$ cat src/rtl/bool_fn_pkg.sv
// Shared definitions for the programmable Boolean function unit.
//   - state_e       : sequencer states (IDLE, SWEEP, DRAIN)
//   - TT_*          : ready-made 4-input truth tables, index {a,b,c,d}
//   - tt_bit        : reads one truth-table entry for a 4-input vector
package bool_fn_pkg;

  localparam int unsigned TT4_W = 16;

  typedef enum logic [1:0] {
    IDLE  = 2'd0,
    SWEEP = 2'd1,
    DRAIN = 2'd2
  } state_e;

  // Y = (ab)' + cd'
  localparam logic [TT4_W-1:0] TT_NAND_AB_OR_C_NOT_D = 16'h4FFF;
  // Y = abcd
  localparam logic [TT4_W-1:0] TT_AND4 = 16'h8000;
  // Y = a ^ b ^ c ^ d
  localparam logic [TT4_W-1:0] TT_XOR4 = 16'h6996;

  // Looks up one entry of a 4-input truth table; bit i is Y for vector i.
  function automatic logic tt_bit(input logic [TT4_W-1:0] tt, input logic [3:0] vec);
    return tt[vec];
  endfunction

endpackage

$ cat src/rtl/bool_fn_out_stage.sv
// Single-entry valid/ready output register.
//   load         : capture load_vec/load_y this edge (caller only asserts it
//                  when slot_free_c is high)
//   out_ready    : downstream accepts the held item
//   out_valid    : item held
//   out_vec/out_y: held item, stable while out_valid && !out_ready
//   slot_free_c  : register can take a new item this cycle
module bool_fn_out_stage #(
  parameter int unsigned NUM_IN = 4
) (
  input  logic              clk,
  input  logic              rst_n,
  input  logic              load,
  input  logic [NUM_IN-1:0] load_vec,
  input  logic              load_y,
  input  logic              out_ready,
  output logic              out_valid,
  output logic [NUM_IN-1:0] out_vec,
  output logic              out_y,
  output logic              slot_free_c
);

  // Empty, or being drained this cycle, so a new item can land in its place.
  assign slot_free_c = !out_valid || out_ready;

  // Load wins over consume so back-to-back items keep full throughput.
  always_ff @(posedge clk or negedge rst_n) begin
    if (!rst_n) begin
      out_valid <= 1'b0;
      out_vec   <= '0;
      out_y     <= 1'b0;
    end else if (load) begin
      out_valid <= 1'b1;
      out_vec   <= load_vec;
      out_y     <= load_y;
    end else if (out_ready) begin
      out_valid <= 1'b0;
    end
  end

endmodule

$ cat src/rtl/bool_fn_sweep.sv
// Programmable NUM_IN-input Boolean function unit with a runtime-loadable
// truth table. Stream mode evaluates caller vectors; sweep mode walks every
// input combination in order and counts the 1 results.
//   clk, rst_n           : clock, async active-low reset
//   tt_we, tt_wdata      : truth-table load (honoured only while idle)
//   in_valid/in_ready    : stream vector handshake, in_vec is the vector
//   start                : sweep request, level sampled, priority over stream
//   busy                 : sweep in progress
//   out_valid/out_ready  : result handshake, out_vec/out_y is the result
//   sweep_done           : one-cycle pulse when a sweep finishes
//   ones_cnt             : number of 1 results in the last sweep
module bool_fn_sweep
  import bool_fn_pkg::*;
#(
  parameter int unsigned                NUM_IN     = 4,
  parameter logic [(1 << NUM_IN)-1:0]   TT_DEFAULT = 16'h4FFF
) (
  input  logic                       clk,
  input  logic                       rst_n,
  input  logic                       tt_we,
  input  logic [(1 << NUM_IN)-1:0]   tt_wdata,
  input  logic                       in_valid,
  output logic                       in_ready,
  input  logic [NUM_IN-1:0]          in_vec,
  input  logic                       start,
  output logic                       busy,
  output logic                       out_valid,
  input  logic                       out_ready,
  output logic [NUM_IN-1:0]          out_vec,
  output logic                       out_y,
  output logic                       sweep_done,
  output logic [NUM_IN:0]            ones_cnt
);

  localparam int unsigned NUM_VEC = 1 << NUM_IN;
  localparam int unsigned CNT_W   = NUM_IN;
  localparam int unsigned ONES_W  = NUM_IN + 1;
  localparam logic [CNT_W-1:0] CNT_LAST = CNT_W'(NUM_VEC - 1);

  state_e             state, state_d;
  logic [CNT_W-1:0]   cnt, cnt_d;
  logic [ONES_W-1:0]  ones_d;
  logic [NUM_VEC-1:0] tt, tt_d;
  logic               done_d;

  logic               slot_free_c;
  logic               stream_fire_c;
  logic               sweep_fire_c;
  logic               load_c;
  logic [NUM_IN-1:0]  load_vec_c;
  logic               load_y_c;

  // Stream input is accepted only when idle, no sweep is being requested and
  // the output register can take the result.
  assign in_ready      = (state == IDLE) && !start && slot_free_c;
  assign stream_fire_c = in_valid && in_ready;
  assign sweep_fire_c  = (state == SWEEP) && slot_free_c;
  assign load_c        = stream_fire_c || sweep_fire_c;
  assign busy          = (state != IDLE);

  // During a sweep the counter drives the lookup, so in_vec (possibly X when
  // in_valid is low) never reaches the output register.
  assign load_vec_c = (state == SWEEP) ? cnt : in_vec;
  assign load_y_c   = tt[load_vec_c];

  // Next-state and datapath control.
  always_comb begin
    state_d = state;
    cnt_d   = cnt;
    ones_d  = ones_cnt;
    tt_d    = tt;
    done_d  = 1'b0;
    unique case (state)
      IDLE: begin
        // Table writes land next edge; a same-cycle stream lookup sees the old table.
        if (tt_we) begin
          tt_d = tt_wdata;
        end
        if (start) begin
          cnt_d   = '0;
          ones_d  = '0;
          state_d = SWEEP;
        end
      end
      SWEEP: begin
        // Backpressure stalls the counter: advance only when a result is emitted.
        if (slot_free_c) begin
          ones_d = ones_cnt + ONES_W'(load_y_c);
          if (cnt == CNT_LAST) begin
            state_d = DRAIN;
          end else begin
            cnt_d = cnt + CNT_W'(1);
          end
        end
      end
      DRAIN: begin
        // Completion is flagged once the final result has left or is leaving.
        if (slot_free_c) begin
          done_d  = 1'b1;
          state_d = IDLE;
        end
      end
      default: begin
        state_d = IDLE;
      end
    endcase
  end

  // State, counter, table and status registers.
  always_ff @(posedge clk or negedge rst_n) begin
    if (!rst_n) begin
      state      <= IDLE;
      cnt        <= '0;
      ones_cnt   <= '0;
      tt         <= TT_DEFAULT;
      sweep_done <= 1'b0;
    end else begin
      state      <= state_d;
      cnt        <= cnt_d;
      ones_cnt   <= ones_d;
      tt         <= tt_d;
      sweep_done <= done_d;
    end
  end

  bool_fn_out_stage #(
    .NUM_IN (NUM_IN)
  ) u_out_stage (
    .clk         (clk),
    .rst_n       (rst_n),
    .load        (load_c),
    .load_vec    (load_vec_c),
    .load_y      (load_y_c),
    .out_ready   (out_ready),
    .out_valid   (out_valid),
    .out_vec     (out_vec),
    .out_y       (out_y),
    .slot_free_c (slot_free_c)
  );

endmodule

$ cat config.mk
export PLATFORM = asap7
export DESIGN_NAME = bool_fn_sweep
export DESIGN_NICKNAME = d
export VERILOG_FILES = /design/src/rtl/bool_fn_pkg.sv /design/src/rtl/bool_fn_out_stage.sv /design/src/rtl/bool_fn_sweep.sv
export SDC_FILE = /design/constraint.sdc
export NUM_CORES = 1
export LEC_CHECK = 0
export BUFFER_PORTS_ARGS = -buffer_cell BUFx2_ASAP7_75t_R
export CAP_MARGIN = 15
export CORE_MARGIN = 1
export CORE_UTILIZATION = 45
export CORNER = TC
export CTS_CLUSTER_DIAMETER = 10
export DETAILED_ROUTE_END_ITERATION = 8
export PLACE_DENSITY = 0.68
export RECOVER_POWER = 100
export SYNTH_ARGS = -nofsm -noshare
export SYNTH_HDL_FRONTEND = slang
export SYNTH_SLANG_ARGS = --single-unit
$ cat constraint.sdc
# times in ps, capacitances in fF
create_clock -name clk -period 680 [get_ports clk]
set_input_delay 34 -clock clk [delete_from_list [all_inputs] [get_ports clk]]
set_output_delay 34 -clock clk [all_outputs]
set_load 2 [all_outputs]
==> results of run 1 <==
## metal layers
| metal | vias up | track usage, % | wire length (µm) |
|---|---|---|---|
| M1 | 879 | - | - |
| M2 | 1184 | 15.5 | 221 |
| M3 | 109 | 13.5 | 270 |
| M4 | 20 | 2.84 | 45 |
| M5 | 0 | 2.24 | 20 |
| M6 | 0 | 0 | 0 |
| M7 | - | 0 | 0 |
## worst max-delay path, stage by stage (launching register included)
cell	delay (ps)
DFFASRHQNx1	125
INVx1	87
NAND2x1	64
AOI221x1	32
AO22x1	35
OR4x1	45
AO21x1	39
XNOR2x1	26
AO32x1	32
## flip-flops by register name, indices dropped and copies added, names as in the netlist
| signal | cells |
|---|---|
| ones_cnt | 5 |
| u_out_stage.out_vec | 4 |
| u_out_stage.out_y | 1 |
| cnt | 4 |
| tt | 16 |
| state | 2 |
| sweep_done | 1 |
| u_out_stage.out_valid | 1 |
## final cells by class
type                       instances  area [µm²]  area share (%)
timing repair buffer              55        4.01            11.1
sequential                        34        12.9            35.6
inverter                          22       0.977            2.70
tap                               58        1.69            4.68
tie                               34        1.49            4.11
clock buffer                       8       0.816            2.26
multi-input combinational        144        14.3            39.5
## cells in the final DEF, fill, tap and decap left out
| cell | Yosys | final |
|---|---|---|
| NAND2x1 | 6 | 7 |
| AO211x2 | 1 | 1 |
| OAI21x1 | 6 | 6 |
| INVx1 | 19 | 21 |
| AOI21x1 | 4 | 4 |
| OA211x2 | 11 | 11 |
| AND3x1 | 13 | 13 |
| XNOR2x1 | 1 | 1 |
| AOI22x1 | 1 | 1 |
| INVx2 | 3 | 1 |
| OR3x1 | 9 | 9 |
| AO21x1 | 30 | 31 |
| DFFASRHQNx1 | 34 | 34 |
| BUFx2 | 5 | 61 |
| AND4x1 | 11 | 11 |
| BUFx10 | 0 | 1 |
| OR2x2 | 2 | 2 |
| BUFx8 | 0 | 1 |
| AOI221x1 | 1 | 1 |
| XNOR2x2 | 2 | 2 |
| OR4x1 | 8 | 8 |
| NOR2x1 | 17 | 17 |
| OA21x2 | 9 | 9 |
| AND2x2 | 7 | 7 |
| AO32x1 | 1 | 1 |
| TIEHIx1 | 1 | 34 |
| AO22x1 | 2 | 2 |
## per-stage QoR
stage	total power, mW	hold slack (ps)	worst slack (ps)	cells	utilization [%]
3_5_place_dp	0.281	57.7	237	332	54.9
4_1_cts	0.320	7.45	234	355	58.0
3_3_place_gp	0.279	57.6	243	332	54.9
2_1_floorplan	0.256	7.33	340	245	-
5_1_grt	0.331	5.01	173	355	57.8
6_report	0.319	9.17	189	355	57.8
## where the power goes
group | switching, mW | internal, mW | total (mW) | leakage [nW]
Combinational | 0.0713 | 0.0876 | 0.159 | 17.1
Clock | 0.0193 | 0.0199 | 0.0392 | 0.955
Sequential | 0.0263 | 0.0940 | 0.120 | 5.83
## worst paths after layout
kind,endpoint,depth (start not counted),startpoint,slack [ps]
setup reg to reg,ones_cnt[3],8,state[0],189
hold / removal,tt[3],4,tt_wdata[3],9
hold reg to reg,u_out_stage.out_vec[0],1,u_out_stage.out_vec[0],56
max in group asynchronous,tt[3],1,rst_n,593
setup / recovery,ones_cnt[3],8,state[0],189
min in group asynchronous,tt[13],1,rst_n,10
## timing repair
action                     4_1_cts  5_1_grt
hold endpoints to repair        15        0
setup endpoints to repair        0        0
hold buffers                    15        0
setup buffers                    0        0
gates resized for setup          0        0
## kinds of logic after synthesis
kind of cell | count (synthesis) | synth area share [%]
compound gates | 67 | 24.1
flops | 34 | 44.0
buf+inv | 33 | 6.87
xor+xnor | 3 | 1.69
simple gates | 74 | 23.2
other cells | 1 | 0.149
==> qor.txt, run 1 <==
====================================================================================
Clock transition at the registers of the reported paths                        32 ps
Total count of max-transition violations in the final report                       0
Cell count after synthesis                                                       212
Post-synthesis cell type count                                                    29
Leakage power of the design                                                  23.9 nW
Final setup skew                                                             4.35 ps
Data arrival time of the worst path                                           539 ps
Run status                                                              complete, no violations
Antenna-violating nets left                                                        0
Area Overhead vs Synth                                                         23.4%
Clock Sinks                                                                       34
Largest cells by area after synthesis                                   DFFASRHQNx1 44%, AO21x1 9.0%, NOR2x1 5.1%
Max-cap viol count                                                                 0
H-tree level count                                                                 2
Clock tree root buffer cell                                                    BUFx2
Proportion of synthesized flip-flops having asynchronous set or reset           100%
Clock latency reported for the late side of the worst-skew pair                51 ps
Filler cells                                                                     374
Overflow after GRT                                                                 0
Type of the tightest min-delay check                                          in2reg
Total number of vias                                                            2192
Top cells by instance count after synthesis                             34 x DFFASRHQNx1, 30 x AO21x1, 19 x INVx1
Power per cell area                                                      8810 nW/µm²
Final setup vio count                                                              0
Share of the clock period used by the worst path                               72.1%
Headroom to the max-slew limit                                                 45.4%
Combined area of all synthesized cells                                      29.3 µm²
Peak supply drop                                                             1.60 mV
DRC marker count from the first detailed-route iteration                          56
Weighted congestion at the end of routability-driven global placement          0.536
Global-route wire length before repair                                        914 µm
Floorplan die width                                                          10.1 µm
Sequential cell area fraction in the yosys report                              44.0%
Critical Path Fanout Max                                                          21
Unrepaired setup endpoints after global routing                                false
Most used flip-flop cell after synthesis                                 DFFASRHQNx1
Post-route cell area                                                        36.2 µm²
Number of port buffers                                                            39
DRC errors left                                                                    0
Worst setup EP type                                                             flop
Setup TNS Final                                                                 0 ps
Average footprint of a synthesized cell                                    0.138 µm²
Cell area after placement                                                   34.4 µm²
Maximum root-to-sink buffer count                                                  2
Initial standard-cell utilization of the core                                  46.8%
Largest area contributor in the synthesized netlist                      DFFASRHQNx1
Average wire per cell in the routed design                                   1.57 µm
Final-stage net count                                                            322
Maximum number of pins on one net before global-route repair                      35
Drt total wl                                                                  558 µm
Die outline area                                                             101 µm²
Crit path time final                                                          491 ps
Critical path data required time                                              728 ps
Row cnt                                                                           29
Hold violation total from the final report                                         0
TritonCTS clock tree                                                           built
Core area                                                                   62.6 µm²
Post-detailed-route via-to-cell ratio                                           6.17
Most repeated cell in the gate-level netlist after synthesis             DFFASRHQNx1
Synth warnings                                                                     1
Chip Height                                                                  10.1 µm
Estimated wirelength of the detail-placed design                              408 µm
GRT Total Usage                                                                6.96%
Number of synthesized register bits                                               34
Type of element launching the critical path                                     flop
Via count of the first global-routing pass                                      2040
Number of clock buffers inserted by TritonCTS                                      5
First-pass DRT Iterations                                                          2
Number of antenna cells inserted                                                   0
I/O Pins                                                                          40
Portion of synthesized cell area occupied by the leading cell type             44.0%
Achievable clock frequency                                                  2040 MHz
Path type of the worst setup path                                            reg2reg
Tightest Pin Transition                                                       175 ps
Fraction of layout cells with a size suffix above 1                            32.3%
====================================================================================
(Power assumes the default switching activity.)
==> run 2: changes to the inputs <==
--- a/config.mk
+++ b/config.mk
@@ -12,7 +12,7 @@
 export CORNER = TC
 export CTS_CLUSTER_DIAMETER = 10
 export DETAILED_ROUTE_END_ITERATION = 8
-export PLACE_DENSITY = 0.68
+export PLACE_DENSITY = 0.7
 export RECOVER_POWER = 100
 export SYNTH_ARGS = -nofsm -noshare
 export SYNTH_HDL_FRONTEND = slang
==> constraint.sdc (replaced) <==
# times in ps, capacitances in fF
create_clock -name clk -period 414 [get_ports clk]
set_input_delay 20.7 -clock clk [delete_from_list [all_inputs] [get_ports clk]]
set_output_delay 20.7 -clock clk [all_outputs]
set_load 2 [all_outputs]
==> qor.txt, run 2 (synthesis results as in run 1) <==
======================================================================================
Worst setup EP type                                                               flop
Worst path cell trace                                                     BUFx3 -> INVx2 -> AND3x1 -> OA21x2 -> OA211x2 -> OR4x1 -> AO21x1 -> XNOR2x1 -> AO32x1
Filler cells                                                                       341   -8.8%
I/O Pins                                                                            40   unchanged
DRC marker count from the first detailed-route iteration                            68   +21%
Post-detailed-route via-to-cell ratio                                             6.04   -2.2%
Overall power consumption                                                     0.513 mW   +61%
Area Overhead vs Synth                                                           27.9%
Post-cts repair resize count                                                         0   unchanged
Initial standard-cell utilization of the core                                    46.8%   unchanged
Average wire per cell in the routed design                                     1.49 µm   -5.3%
DRC errors left                                                                      0   unchanged
Path type of the worst setup path                                              reg2reg
Achievable clock frequency                                                    2650 MHz   +30%
Maximum root-to-sink buffer count                                                    2   unchanged
Reg with most FFs                                                                   tt
Slack of the worst reg-to-reg path                                               36 ps   -153 ps
Most common library cell in the layout ignoring fill and taps                    BUFx2
Number of port buffers                                                              39   unchanged
Top delay family on crit path                                             compound AO/OA/AOI/OAI gates
RR Endpoint                                                                ones_cnt[3]
Data arrival time of the worst path                                             426 ps   -113 ps
End of the worst hold path                                                 ones_cnt[4]
Critical Path Fanout Max                                                            21   unchanged
Total count of max-transition violations in the final report                         0   unchanged
GRT Total Usage                                                                  7.12%   +0.16 points
Weighted congestion at the end of routability-driven global placement            0.541   +0.97%
Share of the clock period used by the worst path                                 91.3%   +19 points
TritonCTS clock tree                                                             built
Core area                                                                     62.6 µm²   unchanged
Die outline area                                                               101 µm²   unchanged
Floorplan die width                                                            10.1 µm   unchanged
Inst Count DP                                                                      334   +0.60%
Max-cap viol count                                                                   0   unchanged
Power per cell area                                                       13700 nW/µm²   +55%
Final setup vio count                                                                0   unchanged
Number of clock buffers inserted by TritonCTS                                        5   unchanged
Hold Path Origin                                                                 start
Number of flip-flops under the largest register name                                16   unchanged
Number of cells in the finished layout apart from fillers                          375   +5.6%
Antenna-violating nets left                                                          0   unchanged
Total number of vias                                                              2264   +3.3%
Tightest Pin Transition                                                         165 ps   -9.35 ps
Via count of the first global-routing pass                                        2123   +4.1%
Largest incremental delay on the critical path                                   59 ps   -66 ps
Commonest non-fill, non-tap cells in the layout                           81 x BUFx2, 34 x DFFASRHQNx1, 34 x TIEHIx1
Clock tree root buffer cell                                                      BUFx2
Hold violation total from the final report                                           0   unchanged
Clock latency reported for the late side of the worst-skew pair                  51 ps   about the same
Hold Path Stages                                                                     3   -1
Amount of wire on M4 after detailed routing                                      52 µm   +16%
Maximum number of pins on one net before global-route repair                        35   unchanged
Clock transition at the registers of the reported paths                          32 ps   about the same
Clock Sinks                                                                         34   unchanged
Sum of routed wire segments on M2                                               212 µm   -4.1%
Number of antenna cells inserted                                                     0   unchanged
Type of element launching the critical path                                       flop
Total length of routed M3 wires                                                 271 µm   +0.37%
Chip Height                                                                    10.1 µm   unchanged
Drt total wl                                                                    558 µm   unchanged
Run status                                                                complete, no violations
Leakage power of the design                                                    25.2 nW   +5.4%
Headroom to the max-slew limit                                                   48.3%   +2.9 points
Critical path data required time                                                462 ps   -266 ps
Crit path time final                                                            378 ps   -113 ps
Fraction of layout cells with a size suffix above 1                              37.5%   +5.2 points
Registers with the most flip-flops                                        tt: 16 flops, ones_cnt: 5 flops
Setup TNS Final                                                                   0 ps   unchanged
H-tree level count                                                                   2   unchanged
Type of the tightest min-delay check                                            in2reg
Unrepaired setup endpoints after global routing                                  false
First-pass DRT Iterations                                                            4   +2
Smallest hold slack                                                            3.13 ps   -6.05 ps
Peak supply drop                                                               2.50 mV   +56%
Library cell contributing the largest single delay on the critical path    DFFASRHQNx1
Final-stage net count                                                              342   +6.2%
Worst r2r path cells                                                                 9   +1
Origin of the critical flop-to-flop path                                      state[0]
Row cnt                                                                             29   unchanged
Overflow after GRT                                                                   0   unchanged
Estimated wirelength of the detail-placed design                                404 µm   -1.0%
Worst path bufs/invs                                                                 2   +1
Global-route wire length before repair                                          939 µm   +2.7%
Final setup skew                                                               4.97 ps   +0.616 ps
======================================================================================
run 2: cell types whose count changed in the layout (fill, tap and decap cells not counted):
cell,previous run,this run
INVx2,1,3
BUFx3,0,1
NAND2x2,0,1
INVx1,21,19
INVx3,0,1
BUFx10,1,0
BUFx2,61,81
BUFx8,1,0
NAND2x1,7,6
run 2: what timing repair did:
item,4_1_cts,5_1_grt
hold buffers,30,3
setup buffers,0,0
hold endpoints to repair,38,3
run 2: layout make-up:
type	instances	area (µm²)	area share [%]
tie cells	34	1.49	3.97
clock inverters	1	0.0729	0.194
well taps	58	1.69	4.51
multi-input cells	144	14.3	38.3
clock buffers	7	0.510	1.36
repair buffers	75	5.48	14.6
inverters	22	1.01	2.68
flip-flops and latches	34	12.9	34.4
run 2: through the flow:
step | utilization (%) | instance area (µm²) | setup WS, ps
after floorplan | - | 30.7 | 73.7
after global routing | 59.9 | 37.5 | 24.4
after CTS | 59.6 | 37.3 | 42.4
final | 59.9 | 37.5 | 36.0
after global placement | 55.2 | 34.5 | 49.9
after detailed placement | 55.2 | 34.5 | 45.7
run 2: how the worst max path moves through the flow:
stage | endpoint | startpoint | depth (start not counted) | slack [ps]
2_1_floorplan | ones_cnt[3] | state[0] | 8 | 74
3_3_place_gp | ones_cnt[3] | state[0] | 9 | 50
3_5_place_dp | ones_cnt[3] | state[0] | 9 | 46
4_1_cts | ones_cnt[1] | state[0] | 9 | 42
5_1_grt | ones_cnt[3] | state[0] | 9 | 24
6_report | ones_cnt[3] | state[0] | 9 | 36
run 2: routing by layer:
| metal | up-vias | track usage [%] | part of all wire, % |
|---|---|---|---|
| M4 | 25 | 2.88 | 9.3 |
| M1 | 919 | - | - |
| M3 | 133 | 14.1 | 49 |
| M2 | 1187 | 15.2 | 38 |
| M7 | - | 0 | 0 |
| M5 | 0 | 2.66 | 3.9 |
| M6 | 0 | 0 | 0 |
run 2: where the power goes:
group	internal, mW	switching, mW	leakage, nW
logic	0.147	0.123	18.8
clock network	0.0180	0.0315	0.554
registers	0.154	0.0387	5.83
run 2: worst reg2reg max path: cells and delay by family, from the launching register on:
kind / cells / stage delay, ps
XOR/XNOR: 1 / 26
buffers and inverters: 2 / 79
AO/OA/AOI/OAI: 4 / 128
AND/OR/NAND/NOR: 2 / 85
flip-flops: 1 / 59
==> run 3: changes to the inputs <==
--- a/config.mk
+++ b/config.mk
@@ -12,7 +12,7 @@
 export CORNER = TC
 export CTS_CLUSTER_DIAMETER = 10
 export DETAILED_ROUTE_END_ITERATION = 8
-export PLACE_DENSITY = 0.7
+export PLACE_DENSITY_LB_ADDON = 0.05
 export RECOVER_POWER = 100
 export SYNTH_ARGS = -nofsm -noshare
 export SYNTH_HDL_FRONTEND = slang
==> qor.txt, run 3 (synthesis results as in run 1) <==
====================================================================================
First-pass DRT Iterations                                                          2   -2
TritonCTS clock tree                                                           built
Number of antenna cells inserted                                                   0   unchanged
GRT Total Usage                                                                7.58%   +0.46 points
Share of the clock period used by the worst path                               92.9%   +1.6 points
Unrepaired setup endpoints after global routing                                false
Core area                                                                   62.6 µm²   unchanged
Type of the tightest min-delay check                                          in2reg
Commonest non-fill, non-tap cells in the layout                         80 x BUFx2, 34 x DFFASRHQNx1, 34 x TIEHIx1
Slack of the worst reg-to-reg path                                             29 ps   -7 ps
Tightest Pin Transition                                                       177 ps   +11.4 ps
Crit path time final                                                          385 ps   +6.53 ps
Overall power consumption                                                   0.519 mW   +1.3%
Maximum number of pins on one net before global-route repair                      35   unchanged
Number of cells in the finished layout apart from fillers                        376   +0.27%
Type of element launching the critical path                                     flop
Path type of the worst setup path                                            reg2reg
Max-cap viol count                                                                 0   unchanged
Leakage power of the design                                                  25.4 nW   +0.79%
Clock tree root buffer cell                                                    BUFx2
Clock Sinks                                                                       34   unchanged
Final setup skew                                                             4.36 ps   -0.610 ps
Headroom to the max-slew limit                                                 44.8%   -3.6 points
Peak supply drop                                                             2.57 mV   +2.6%
Weighted congestion at the end of routability-driven global placement          0.551   +1.8%
DRC marker count from the first detailed-route iteration                          44   -35%
H-tree level count                                                                 2   unchanged
Chip Height                                                                  10.1 µm   unchanged
Initial standard-cell utilization of the core                                  46.8%   unchanged
Floorplan die width                                                          10.1 µm   unchanged
Worst setup EP type                                                             flop
Setup TNS Final                                                                 0 ps   unchanged
Fraction of layout cells with a size suffix above 1                            37.4%   -0.12 points
Row cnt                                                                           29   unchanged
Global-route wire length before repair                                        986 µm   +5.0%
Drt total wl                                                                  576 µm   +3.2%
Die outline area                                                             101 µm²   unchanged
Most common library cell in the layout ignoring fill and taps                  BUFx2
Area Overhead vs Synth                                                         28.5%
Power per cell area                                                     13800 nW/µm²   +0.91%
Reg with most FFs                                                                 tt
Number of buffers inserted by post-CTS setup repair                                0   unchanged
Number of port buffers                                                            39   unchanged
Smallest hold slack                                                          5.32 ps   +2.19 ps
Total number of vias                                                            2282   +0.80%
Utilization of the core after routing                                          60.2%   +0.26 points
Average wire per cell in the routed design                                   1.53 µm   +3.0%
Clock latency reported for the late side of the worst-skew pair                53 ps   +2 ps
Antenna-violating nets left                                                        0   unchanged
Inst Count DP                                                                    334   unchanged
Critical path data required time                                              463 ps   about the same
DRC errors left                                                                    0   unchanged
Data arrival time of the worst path                                           434 ps   +8 ps
Registers with the most flip-flops                                      tt: 16 flops, ones_cnt: 5 flops
Number of flip-flops under the largest register name                              16   unchanged
Estimated wirelength of the detail-placed design                              427 µm   +5.6%
I/O Pins                                                                          40   unchanged
Total count of max-transition violations in the final report                       0   unchanged
Hold violation total from the final report                                         0   unchanged
Run status                                                              complete, no violations
Maximum root-to-sink buffer count                                                  2   unchanged
Critical Path Fanout Max                                                          15   -29%
Via count of the first global-routing pass                                      2181   +2.7%
Final setup vio count                                                              0   unchanged
Achievable clock frequency                                                  2600 MHz   -1.7%
Post-detailed-route via-to-cell ratio                                           6.07   +0.53%
Clock transition at the registers of the reported paths                        34 ps   +2 ps
Overflow after GRT                                                                 0   unchanged
Number of clock buffers inserted by TritonCTS                                      5   unchanged
Final-stage net count                                                            343   +0.29%
====================================================================================
==> run 3: cell types whose count changed in the layout (fill, tap and decap cells not counted) <==
cell   change
BUFx8      +1
INVx1      +1
BUFx2      -1
INVx2      -1
INVx3      +1
==> run 3: routing by layer <==
layer	up-vias	routed length (µm)	global-route usage, %
M2	1245	219	16.4
M4	22	49	2.88
M7	-	0	0
M3	92	286	15.2
M6	0	0	0
M5	0	20	2.58
M1	923	-	-
==> run 3: area by class of cell <==
| cell class | instances | area, µm² |
|---|---|---|
| Fill cell | 384 | 24.9 |
| Multi-Input combinational cell | 144 | 14.3 |
| Sequential cell | 34 | 12.9 |
| Timing Repair Buffer | 76 | 5.55 |
| Tap cell | 58 | 1.69 |
| Tie cell | 34 | 1.49 |
| Inverter | 22 | 0.991 |
| Clock buffer | 6 | 0.539 |
| Clock inverter | 2 | 0.146 |
==> run 3: worst paths after layout <==
kind	startpoint	end	cells after the start
max in group asynchronous	rst_n	tt[9]	2
min in group asynchronous	rst_n	tt[12]	2
worst min register to register	u_out_stage.out_vec[2]	u_out_stage.out_vec[2]	1
worst min-delay path	in_valid	u_out_stage.out_valid	3
worst max-delay path	state[1]	ones_cnt[3]	8
worst max register to register	state[1]	ones_cnt[3]	8
==> run 3: report_power, final <==
| part | switching [mW] | internal (mW) |
|---|---|---|
| clock network | 0.0341 | 0.0224 |
| logic | 0.123 | 0.147 |
| registers | 0.0389 | 0.154 |
| total | 0.196 | 0.324 |
==> run 3: repair_timing <==
| item | 4_1_cts | 5_1_grt |
|---|---|---|
| hold buffers | 34 | 0 |
| gates resized for setup | 0 | 0 |
| endpoints found under the hold margin | 40 | 0 |
==> run 3: stage by stage <==
| stage | cell area, µm² | setup WS [ps] |
|---|---|---|
| 2_1_floorplan | 30.7 | 73.7 |
| 3_3_place_gp | 34.6 | 46.6 |
| 3_5_place_dp | 34.6 | 44.2 |
| 4_1_cts | 37.8 | 39.7 |
| 5_1_grt | 37.6 | 21.0 |
| 6_report | 37.6 | 29.5 |
==> run 3: critical path: stages (launching register included) <==
cell and delay (ps):
DFFASRHQNx1 65, INVx1 46, OR3x1 53, AND2x2 31, OA211x2 38, OR4x1 48, AO21x1 39, XNOR2x1 26
AO32x1 32
